--- config.mk ---
export PLATFORM = ihp-sg13g2
export DESIGN_NAME = ex_mem_stage
export DESIGN_NICKNAME = d
export VERILOG_FILES = /design/src/rtl/ex_mem_pkg.sv /design/src/rtl/pipe_skid_buffer.sv /design/src/rtl/ex_mem_stage.sv
export SDC_FILE = /design/constraint.sdc
export NUM_CORES = 1
export LEC_CHECK = 0
export ABC_AREA = 1
export BUFFER_PORTS_ARGS = -buffer_cell sg13g2_buf_2
export CAP_MARGIN = 20
export CORE_ASPECT_RATIO = 1.75
export CORE_MARGIN = 20
export CORE_UTILIZATION = 50
export CTS_CLUSTER_DIAMETER = 120
export CTS_CLUSTER_SIZE = 4
export DETAILED_ROUTE_END_ITERATION = 16
export PLACE_DENSITY = 0.73
export SLEW_MARGIN = 20
export SYNTH_ARGS = -nofsm -noshare
export SYNTH_HDL_FRONTEND = slang
export SYNTH_HIERARCHICAL = 1
export SYNTH_SLANG_ARGS = --single-unit
export TNS_END_PERCENT = 30
--- constraint.sdc ---
create_clock -name clk -period 2.2 [get_ports clk]
set_input_delay 0.33 -clock clk [delete_from_list [all_inputs] [get_ports clk]]
set_output_delay 0.33 -clock clk [all_outputs]
set_load 0.01 [all_outputs]
--- src/rtl/ex_mem_pkg.sv ---
// rtl/ex_mem_pkg.sv - shared widths and payload bundle for the EX/MEM stage
package ex_mem_pkg;
  localparam int DATA_W = 32;
  localparam int REG_W  = 5;

  typedef struct packed {
    logic [DATA_W-1:0] alu_y;
    logic              zero;
    logic [DATA_W-1:0] wr_data;
    logic [REG_W-1:0]  dst_reg;
    logic              reg_write;
    logic              mem_write;
    logic              mem_to_reg;
    logic              branch;
  } ex_mem_bundle_t;

  localparam int BUNDLE_W = $bits(ex_mem_bundle_t);
endpackage

--- src/rtl/pipe_skid_buffer.sv ---
// rtl/pipe_skid_buffer.sv - 2-slot valid/ready skid buffer with flush
// in_ready comes straight from a flop so upstream never sees a path from out_ready.
module pipe_skid_buffer #(
  parameter int WIDTH = 8
) (
  input  logic             clk,
  input  logic             rst,
  input  logic             flush,
  input  logic             in_valid,
  output logic             in_ready,
  input  logic [WIDTH-1:0] in_data,
  output logic             out_valid,
  input  logic             out_ready,
  output logic [WIDTH-1:0] out_data
);
  logic             main_valid_q, main_valid_d;
  logic             skid_valid_q, skid_valid_d;
  logic [WIDTH-1:0] main_data_q, main_data_d;
  logic [WIDTH-1:0] skid_data_q, skid_data_d;
  logic             accept, drain;

  assign in_ready  = !skid_valid_q;
  assign out_valid = main_valid_q;
  assign out_data  = main_data_q;
  assign accept    = in_valid && !skid_valid_q;
  assign drain     = main_valid_q && out_ready;

  always_comb begin
    main_valid_d = main_valid_q;
    skid_valid_d = skid_valid_q;
    main_data_d  = main_data_q;
    skid_data_d  = skid_data_q;
    if (flush) begin
      main_valid_d = 1'b0;
      skid_valid_d = 1'b0;
    end else if (skid_valid_q) begin
      // Skid full means in_ready is low, so only a refill of main can happen.
      if (drain) begin
        main_data_d  = skid_data_q;
        skid_valid_d = 1'b0;
      end
    end else if (accept) begin
      if (!main_valid_q || drain) begin
        main_data_d  = in_data;
        main_valid_d = 1'b1;
      end else begin
        skid_data_d  = in_data;
        skid_valid_d = 1'b1;
      end
    end else if (drain) begin
      main_valid_d = 1'b0;
    end
  end

  always_ff @(posedge clk) begin
    if (rst) begin
      main_valid_q <= 1'b0;
      skid_valid_q <= 1'b0;
      main_data_q  <= '0;
      skid_data_q  <= '0;
    end else begin
      main_valid_q <= main_valid_d;
      skid_valid_q <= skid_valid_d;
      main_data_q  <= main_data_d;
      skid_data_q  <= skid_data_d;
    end
  end
endmodule

--- src/rtl/ex_mem_stage.sv ---
// rtl/ex_mem_stage.sv - EX/MEM pipeline register with skid buffering and branch resolve
module ex_mem_stage
  import ex_mem_pkg::*;
(
  input  logic              clk,
  input  logic              rst,
  input  logic              flush,
  input  logic              in_valid,
  output logic              in_ready,
  input  logic [DATA_W-1:0] alu_y,
  input  logic              alu_zero,
  input  logic [DATA_W-1:0] wr_data,
  input  logic [REG_W-1:0]  dst_reg,
  input  logic              ctl_reg_write,
  input  logic              ctl_mem_write,
  input  logic              ctl_mem_to_reg,
  input  logic              ctl_branch,
  output logic              out_valid,
  input  logic              out_ready,
  output logic [DATA_W-1:0] m_alu_y,
  output logic [DATA_W-1:0] m_wr_data,
  output logic [REG_W-1:0]  m_dst_reg,
  output logic              m_reg_write,
  output logic              m_mem_write,
  output logic              m_mem_to_reg,
  output logic              pc_src
);
  ex_mem_bundle_t in_bundle;
  ex_mem_bundle_t out_bundle;

  always_comb begin
    in_bundle            = '0;
    in_bundle.alu_y      = alu_y;
    in_bundle.zero       = alu_zero;
    in_bundle.wr_data    = wr_data;
    in_bundle.dst_reg    = dst_reg;
    in_bundle.reg_write  = ctl_reg_write;
    in_bundle.mem_write  = ctl_mem_write;
    in_bundle.mem_to_reg = ctl_mem_to_reg;
    in_bundle.branch     = ctl_branch;
  end

  pipe_skid_buffer #(
    .WIDTH(BUNDLE_W)
  ) u_skid (
    .clk      (clk),
    .rst      (rst),
    .flush    (flush),
    .in_valid (in_valid),
    .in_ready (in_ready),
    .in_data  (in_bundle),
    .out_valid(out_valid),
    .out_ready(out_ready),
    .out_data (out_bundle)
  );

  assign m_alu_y      = out_bundle.alu_y;
  assign m_wr_data    = out_bundle.wr_data;
  assign m_dst_reg    = out_bundle.dst_reg;
  assign m_reg_write  = out_bundle.reg_write;
  assign m_mem_write  = out_bundle.mem_write;
  assign m_mem_to_reg = out_bundle.mem_to_reg;
  // Gated by out_valid so a stale flushed entry can never redirect the PC.
  assign pc_src       = out_bundle.branch && out_bundle.zero && out_valid;
endmodule
==> flow_metrics.tcl, run 1 <==
set metrics [dict create \
    outcome "complete, but fails checks" \
    crit_type "reg -> reg" \
    synth.distinct_cells 22 \
    row_count 60 \
    gr-total-overflow 0 \
    die_x_um 172 \
    cp_max_fo 8 \
    yosys_warnings 4 \
    r2r_slack_ns 0.60 \
    clk_pin_slew_ns 0.03 \
    rsz0062_at_grt "no" \
    track_usage_pct 8.80 \
    end_kind "flop" \
    dp_hpwl_um 23600 \
    powerDensity_nw_per_um2 395 \
    setup_tns_ns 0 \
    ant_nets 0 \
    vdd_ir_drop_max_mv 11.9 \
    postCtsSetupBuffers 0 \
    synthCells 988 \
    area_delta_synth_final_pct 25.8 \
    clock_sinks 150 \
    tightest_slew_ns 0.260 \
    io_pins 154 \
    gp_congestion 0.530 \
    first_pass_iters 4 \
    drv_slew 0 \
    postCtsHoldBufs 0 \
    finalHoldViolations 0 \
    drv_fanout 1 \
    p_leak_nw 771 \
    grt_max_degree 17 \
    start_kind "flop" \
    drc 0 \
    maxSlewHeadroom_pct 89.6 \
    drtIter0Drc 259 \
    violations "fanout limit" \
    cts_root_buf "buf_8" \
    fmaxAchievable_mhz 623 \
    start_util_pct 51.0 \
    clock_path_buffers 3 \
    min_period_over_period_pct 72.9 \
    grt_pass1_wl_um 46900 \
    clock_skew_ns 0.00577 \
    ctsResizeCount 0 \
    antenna_found_initial 0 \
    synthesis.area_um2 15100 \
    avgViaCountPerCell 5.01 \
    arrival_ns 1.84 \
    fin_nets 1451 \
    cts_tree "done" \
    grt_pass1_vias 7188 \
    taps 0 \
    layout-drive-gt1-share_pct 24.1 \
    synth.avg_cell_area_um2 15.3 \
    wl_per_cell_um 21.5 \
    clock_latency_ns 0.36 \
    ys_seq_area_share_pct 48.5 \
    core_area_um2 29700 \
    synth-seq-cells 150 \
    htree_levels 5 \
    die-area_um2 46400 \
    period_minus_slack_ns 1.60 \
    cp.required_ns 2.44 \
    wl_um 29700 \
    totalPowerFinal_mw 7.53 \
    numCtsBuffers 49 \
    vias 6917 \
    port_buffers 153 \
    setup_violations 0 \
    die_h_um 270 \
    n_antenna_cell 0 \
    cap_violations 0 \
    min_path_type "in -> reg" \
]
kinds of logic (layout without fill, tap and decap cells):
group	count (synthesis)	in the layout	share of synthesized area [%]
other	1	150	0.0479
buffers and inverters	81	324	6.18
AND/OR/NAND/NOR	752	752	45.0
AO/OA/AOI/OAI	4	4	0.276
flip-flops	150	150	48.5
area by class of cell:
| cell class | count | area (um^2) |
|---|---|---|
| Tie cell | 150 | 1090 |
| Sequential cell | 150 | 7350 |
| Multi-Input combinational cell | 756 | 6850 |
| Inverter | 7 | 52.6 |
| Clock inverter | 10 | 54.4 |
| Clock buffer | 49 | 1500 |
| Fill cell | 1602 | 10700 |
| Timing Repair Buffer | 258 | 2150 |
power by group:
part | internal [mW] | switching (mW) | total [mW]
clock | 2.17 | 0.972 | 3.14
sequential | 3.83 | 0.0319 | 3.86
combinational | 0.251 | 0.281 | 0.533
final timing paths:
path                                                           from                             endpoint  cells after the start
worst max-delay path                 u_skid/skid_valid_q$_SDFF_PP0_     u_skid/out_data[11]$_SDFFE_PP0P_                     10
worst min-delay path                                            rst  u_skid/skid_data_q[46]$_SDFFE_PP0P_                      2
worst max register to register       u_skid/skid_valid_q$_SDFF_PP0_     u_skid/out_data[11]$_SDFFE_PP0P_                     10
worst min register to register  u_skid/skid_data_q[73]$_SDFFE_PP0P_  u_skid/skid_data_q[73]$_SDFFE_PP0P_                      2
cells in the mapped netlist:
cell type | count | area [um^2]
nor2_2 | 61 | 664
a21oi_1 | 3 | 27.2
nand2_2 | 6 | 65.3
nor2_1 | 88 | 639
nor3_1 | 14 | 127
nand2_1 | 226 | 1640
buf_1 | 22 | 160
nor2b_1 | 74 | 671
nand3_1 | 74 | 671
inv_2 | 1 | 7.26
buf_2 | 24 | 218
buf_8 | 11 | 259
nand2b_1 | 74 | 671
tiehi | 1 | 7.26
nor3_2 | 60 | 980
and2_1 | 74 | 671
nor2b_2 | 1 | 12.7
inv_8 | 1 | 18.1
a21oi_2 | 1 | 14.5
inv_1 | 5 | 27.2
dfrbpq_1 | 150 | 7350
buf_4 | 17 | 247
critical path, stage by stage (launching register included):
cell and delay [ns]:
dfrbpq_1 0.33, buf_1 0.17, buf_1 0.16, buf_1 0.19, buf_1 0.17, buf_1 0.14
nand2_1 0.07, and2_1 0.08, nand3_1 0.04, nand2_1 0.06, nor2b_1 0.07
placed cells by master, fill, tap and decap left out, drive strengths merged:
cell and n:
buf 307, nand2 232, dfrbpq 150, tiehi 150, nor2 149, nor2b 75, and2 74, nand3 74
nand2b 74, nor3 74, inv 17, a21oi 4
stage by stage:
step / cells / hold slack, ns / instance area, um^2 / worst slack [ns] / utilization (%)
4_1_cts: 1380 / 0.121 / 19100 / 0.586 / 64.1
6_report: 1380 / 0.138 / 19100 / 0.595 / 64.1
2_1_floorplan: 1137 / 0.285 / 16200 / 1.20 / -
3_3_place_gp: 1321 / 0.295 / 17500 / 0.675 / 58.9
5_1_grt: 1380 / 0.127 / 19100 / 0.419 / 64.1
3_5_place_dp: 1321 / 0.299 / 17500 / 0.621 / 58.9
sequential cells by signal (all words and copies together) (netlist names):
register / count
u_skid/out_data: 74
u_skid/out_valid: 1
u_skid/skid_data_q: 74
u_skid/skid_valid_q: 1
routing by layer:
metal   wire, um  GRT usage [%]
Metal5         0              0
Metal4       600         0.0193
Metal3     12000           12.6
Metal2     17100           23.8
Power figures use the tool's default switching activity.
==> run 2, diff against run 1 <==
--- a/config.mk
+++ b/config.mk
@@ -14,7 +14,7 @@
 export CTS_CLUSTER_DIAMETER = 120
 export CTS_CLUSTER_SIZE = 4
 export DETAILED_ROUTE_END_ITERATION = 16
-export PLACE_DENSITY = 0.73
+export PLACE_DENSITY = 0.76
 export SLEW_MARGIN = 20
 export SYNTH_ARGS = -nofsm -noshare
 export SYNTH_HDL_FRONTEND = slang
==> constraint.sdc (replaced) <==
create_clock -name clk -period 1.35 [get_ports clk]
set_input_delay 0.2025 -clock clk [delete_from_list [all_inputs] [get_ports clk]]
set_output_delay 0.2025 -clock clk [all_outputs]
set_load 0.01 [all_outputs]
==> run 2 against run 1 <==
The flow still finishes with violations (fanout limit); critical path depth fell by 5; non-clock buffer count is 8 higher; core utilization up 0.93 points; power is 63% higher; worst setup slack worse by 0.48 ns; die area unchanged; combinational power increased by 69%; clock power is 62% higher; global-route usage increased by 0.15 points.
==> flow_metrics.tcl, run 2 (synthesis gave the netlist of run 1 again) <==
set metrics [dict create \
    setup_violations 0 \
    finalHoldViolations 0 \
    wl_um 30400 \
    min_path_type "in -> reg" \
    n_fill_cell 1537 \
    crit_top_cell "buf_2" \
    period_minus_slack_ns 1.23 \
    die-area_um2 46400 \
    vias 6877 \
    avgViaCountPerCell 4.95 \
    fin_ws_ns 0.118 \
    p_leak_nw 771 \
    layout-drive-gt1-share_pct 25.7 \
    start_util_pct 51.0 \
    tightest_slew_ns 0.256 \
    row_count 60 \
    holdWs_ns 0.0329 \
    dp_hpwl_um 23900 \
    drc 0 \
    n_antenna_cell 0 \
    vdd_ir_drop_max_mv 11.4 \
    place_ws_ns 0.0924 \
    clock_skew_ns 0.00396 \
    outcome "complete, but fails checks" \
    drtIter0Drc 316 \
    r2r-start "u_skid/out_valid$_SDFFE_PP0P_" \
    arrival_ns 1.03 \
    htree_levels 5 \
    ant_nets 0 \
    track_usage_pct 8.95 \
    final_common_cell "nand2_1" \
    end_kind "output port" \
    taps 0 \
    rsz0062_at_grt "no" \
    numCtsBuffers 49 \
    most-common-layout-cells "nand2_1 (226), buf_2 (164), tiehi (150)" \
    startpoint "u_skid/skid_valid_q$_SDFF_PP0_" \
    fin_nets 1459 \
    min_period_over_period_pct 91.3 \
    gr-total-overflow 0 \
    powerDensity_nw_per_um2 636 \
    die_h_um 270 \
    crit_type "reg -> out" \
    min_from "alu_y[11]" \
    totalPowerFinal_mw 12.3 \
    postCtsSetupBuffers 0 \
    antenna_found_initial 0 \
    drv_slew 0 \
    cts_root_buf "buf_8" \
    gp_congestion 0.528 \
    grt_pass1_vias 7229 \
    cp_cell_sequence "inv_8 -> buf_4 -> buf_8 -> buf_2 -> buf_2" \
    cp.required_ns 1.15 \
    cp_max_fo 8 \
    crit_path_max_incr_delay_ns 0.23 \
    clock_path_buffers 3 \
    clk_pin_slew_ns 0.03 \
    setup_tns_ns 0 \
    cts_tree "done" \
    port_buffers 153 \
    core_area_um2 29700 \
    first_pass_iters 4 \
    area_delta_synth_final_pct 27.6 \
    clock_latency_ns 0.36 \
    critPathSlowestCell "dfrbpq_2" \
    wl_per_cell_um 21.9 \
    grt_pass1_wl_um 47500 \
    violations "fanout limit" \
    start_kind "flop" \
    maxSlewHeadroom_pct 89.8 \
    die_x_um 172 \
    fmaxAchievable_mhz 812 \
    drv_fanout 1 \
    grt_max_degree 17 \
    clock_sinks 150 \
    cap_violations 0 \
    io_pins 154 \
]
-- run 2: changes by cell type in the layout (fill, tap and decap cells not counted), sizes merged --
cell         before  now
buf             307  314
dlygate4sd3       0    1
-- run 2: per-stage QoR --
| step | util, % | cell area (um^2) | std cells |
|---|---|---|---|
| after floorplan | - | 16200 | 1137 |
| after global placement | 59.7 | 17700 | 1328 |
| final | 65.0 | 19300 | 1388 |
| after global routing | 65.0 | 19300 | 1388 |
| after detailed placement | 59.7 | 17700 | 1328 |
| after CTS | 65.0 | 19300 | 1387 |
-- run 2: area by class of cell --
type,instances,area (um^2),area share (%)
Sequential cell,150,7350,38.0
Multi-Input combinational cell,756,6850,35.5
Inverter,7,52.6,0.272
Clock buffer,49,1500,7.78
Clock inverter,10,54.4,0.282
Timing Repair Buffer,266,2420,12.5
Tie cell,150,1090,5.63
-- run 2: repair_timing --
action	4_1_cts	5_1_grt
endpoints found under the hold margin	0	1
setup endpoints to repair	1	1
hold buffers	0	1
cloned	0	0
resized for setup	4	2
-- run 2: final timing paths --
path                                                            end  depth (start not counted)  slack, ns
worst max-delay path                                       in_ready                          5       0.12
worst max register to register     u_skid/out_data[52]$_SDFFE_PP0P_                          7       0.13
worst min-delay path            u_skid/skid_data_q[53]$_SDFFE_PP0P_                          3       0.03
worst min register to register  u_skid/skid_data_q[11]$_SDFFE_PP0P_                          2       0.31
-- run 2: power by group --
part / internal [mW] / total, mW / switching [mW]
clock: 3.53 / 5.10 / 1.57
sequential: 6.24 / 6.29 / 0.0538
combinational: 0.438 / 0.901 / 0.463
total: 10.2 / 12.3 / 2.08
-- run 2: metal layers --
metal	up-vias	share of wire, %	GRT usage [%]	wire length [um]
Metal3	88	39	12.6	11800
Metal5	-	0	0	0
Metal4	0	1.5	0.0871	468
Metal1	3857	-	-	-
Metal2	2932	60	24.3	18100
-- run 2: critical path, delay by kind of cell (launching register included) --
family   cells  cell delay, ns
flops        1            0.23
buf+inv      5            0.43
==> run 3, diff against run 2 <==
--- a/config.mk
+++ b/config.mk
@@ -5,14 +5,13 @@
 export SDC_FILE = /design/constraint.sdc
 export NUM_CORES = 1
 export LEC_CHECK = 0
-export ABC_AREA = 1
 export BUFFER_PORTS_ARGS = -buffer_cell sg13g2_buf_2
 export CAP_MARGIN = 20
 export CORE_ASPECT_RATIO = 1.75
 export CORE_MARGIN = 20
 export CORE_UTILIZATION = 50
 export CTS_CLUSTER_DIAMETER = 120
-export CTS_CLUSTER_SIZE = 4
+export CTS_CLUSTER_SIZE = 6
 export DETAILED_ROUTE_END_ITERATION = 16
 export PLACE_DENSITY = 0.76
 export SLEW_MARGIN = 20
==> constraint.sdc (replaced) <==
create_clock -name clk -period 1.1 [get_ports clk]
set_input_delay 0.165 -clock clk [delete_from_list [all_inputs] [get_ports clk]]
set_output_delay 0.165 -clock clk [all_outputs]
set_load 0.01 [all_outputs]
==> run 3 against run 2 <==
The run still ends with fanout limit unresolved; synthesized cell count decreased by 17%; clock power is 23% higher; sequential power is 21% higher; synthesized area down 0.81%; critical path type is now in -> reg.
==> flow_metrics.tcl, run 3 <==
set metrics [dict create \
    outcome "complete, but fails checks" \
    violations "fanout limit" \
    vias 6189 \
    area.sequential_um2 7350 \
    die-area_um2 46100 \
    grt_pass1_wl_um 43100 \
    synthCells 822 \
    top_layer "Metal4" \
    n_antenna_cell 0 \
    track_usage_pct 8.15 \
    htree_levels 5 \
    cp.required_ns 1.35 \
    finalHoldViolations 0 \
    drv_fanout 1 \
    fin_cells 1246 \
    placedCellCount 1183 \
    yosysTopAreaCell "dfrbpq_1" \
    clock_path_buffers 3 \
    powerDensity_nw_per_um2 767 \
    cts_root_buf "buf_8" \
    crit_type "in -> reg" \
    drv_slew 0 \
    synth_common_cells "nor2b_1 (222), dfrbpq_1 (150), mux2_1 (149), nand2b_1 (76), nand2_1 (75)" \
    gr-total-overflow 0 \
    synth_area_leaders "dfrbpq_1 (49%), mux2_1 (18%), nor2b_1 (13%)" \
    multi_input_area_um2 6720 \
    cp_num_buf_inv 4 \
    wl_metal2_um 15900 \
    ant_nets 0 \
    tightest_slew_ns 0.172 \
    yosys_warnings 4 \
    ys.flop_type "dfrbpq_1" \
    synth.most_common_cell "nor2b_1" \
    route.metal3.wl_um 11700 \
    totalPowerFinal_mw 14.9 \
    first_pass_iters 5 \
    n_fill_cell 1405 \
    numCtsBuffers 49 \
    arrival_ns 1.34 \
    synth_top_area_share_pct 48.9 \
    start_kind "input port" \
    grt_max_degree 17 \
    taps 0 \
    core_area_um2 29100 \
    die_x_um 171 \
    final_common_cell "nor2b_1" \
    grt_pass1_vias 6649 \
    synth.avg_cell_area_um2 18.3 \
    clock_sinks 150 \
    cp_cell_sequence "dlygate4sd3_1 -> buf_2 -> nand2_2 -> nor4_2 -> buf_4 -> buf_2 -> mux2_1" \
    dp_hpwl_um 21300 \
    row_count 59 \
    synth-seq-cells 150 \
    critPathTopFamily "buffers and inverters" \
    dpl-instance-area_um2 17700 \
    end_kind "flop" \
    min_path_type "in -> reg" \
    fin_ws_ns 0.0108 \
    start_util_pct 51.6 \
    area_delta_synth_final_pct 29.5 \
    clock_skew_ns 0.00393 \
    most-common-layout-cells "nor2b_1 (222), buf_2 (187), tiehi (150)" \
    crit_top_cell "buf_2" \
    fin_nets 1317 \
    crit_path_max_incr_delay_ns 0.35 \
    io_pins 154 \
    fmaxAchievable_mhz 918 \
    final_util_pct 66.8 \
    avgViaCountPerCell 4.97 \
    cts_tree "done" \
    p_leak_nw 742 \
    drtIter0Drc 239 \
    synthesis.area_um2 15000 \
    layout-drive-gt1-share_pct 21.3 \
    dr_wl_metal4_um 144 \
    ys_seq_area_share_pct 48.9 \
    final_area_um2 19500 \
    wl_um 27700 \
    vdd_ir_drop_max_mv 13.5 \
    cap_violations 0 \
    setup_violations 0 \
    period_minus_slack_ns 1.09 \
    gp_congestion 0.525 \
    rsz0062_at_grt "yes" \
    clock_latency_ns 0.36 \
    cp_max_fo 8 \
    wl_per_cell_um 22.2 \
    min_period_over_period_pct 99.0 \
    die_h_um 269 \
    port_buffers 153 \
    critPathSlowestCell "dlygate4sd3_1" \
    synth.distinct_cells 20 \
    maxSlewHeadroom_pct 93.2 \
    drc 0 \
    antenna_found_initial 0 \
    clk_pin_slew_ns 0.03 \
    place_ws_ns -0.0244 \
]
==> run 3: where the power goes <==
group,switching (mW),total [mW],internal [mW]
Clock,1.95,6.29,4.33
Sequential,0.0502,7.64,7.59
Combinational,0.451,0.992,0.540
==> run 3: worst paths after layout <==
| kind | start | endpoint | slack (ns) | cells after the start |
|---|---|---|---|---|
| max | in_valid | u_skid/skid_data_q[10]$_SDFFE_PP0P_ | 0.01 | 7 |
| min | alu_y[13] | u_skid/skid_data_q[55]$_SDFFE_PP0P_ | 0.07 | 3 |
| max reg2reg | u_skid/out_valid$_SDFFE_PP0P_ | u_skid/skid_data_q[10]$_SDFFE_PP0P_ | 0.05 | 5 |
| min reg2reg | u_skid/out_valid$_SDFFE_PP0P_ | u_skid/skid_valid_q$_SDFF_PP0_ | 0.35 | 2 |
==> run 3: per-stage QoR <==
step,TNS (ns),hold slack [ns]
after CTS,-0.00841,0.00306
after global placement,-0.00993,0.362
after global routing,-0.140,0.0384
final,0,0.0679
after detailed placement,-0.409,0.370
after floorplan,0,0.250
==> run 3: area by class of cell <==
class,count,area share (%)
clock inverter,10,0.280
tie,150,5.59
timing repair buffer,283,14.1
sequential,150,37.8
multi-input combinational,603,34.5
clock buffer,49,7.73
inverter,1,0.0280
==> run 3: per-layer routing <==
layer,GRT usage [%],vias up
Metal5,0,-
Metal4,0,0
Metal3,12.4,48
Metal2,21.0,2646
Metal1,-,3495
==> run 3: cells by family (layout without fill, tap and decap cells) <==
kind of cell,count (synthesis),in the layout,synth area share [%]
buffers and inverters,68,343,6.36
other,1,150,0.0483
flip-flops,150,150,48.9
multiplexers,149,149,18.0
AO/OA/AOI/OAI,76,76,4.64
AND/OR/NAND/NOR,378,378,22.0
==> run 3: worst min-delay path: stages <==
cell,delay [ns]
buf_2,0.06
nor2b_1,0.07
mux2_1,0.10
==> run 3: repair_timing <==
action / CTS / global route
hold buffers: 2 / 1
endpoints found under the setup margin: 63 / 127
setup buffers: 0 / 1
endpoints found under the hold margin: 2 / 1
resized for setup: 13 / 19
pin swaps: 0 / 2
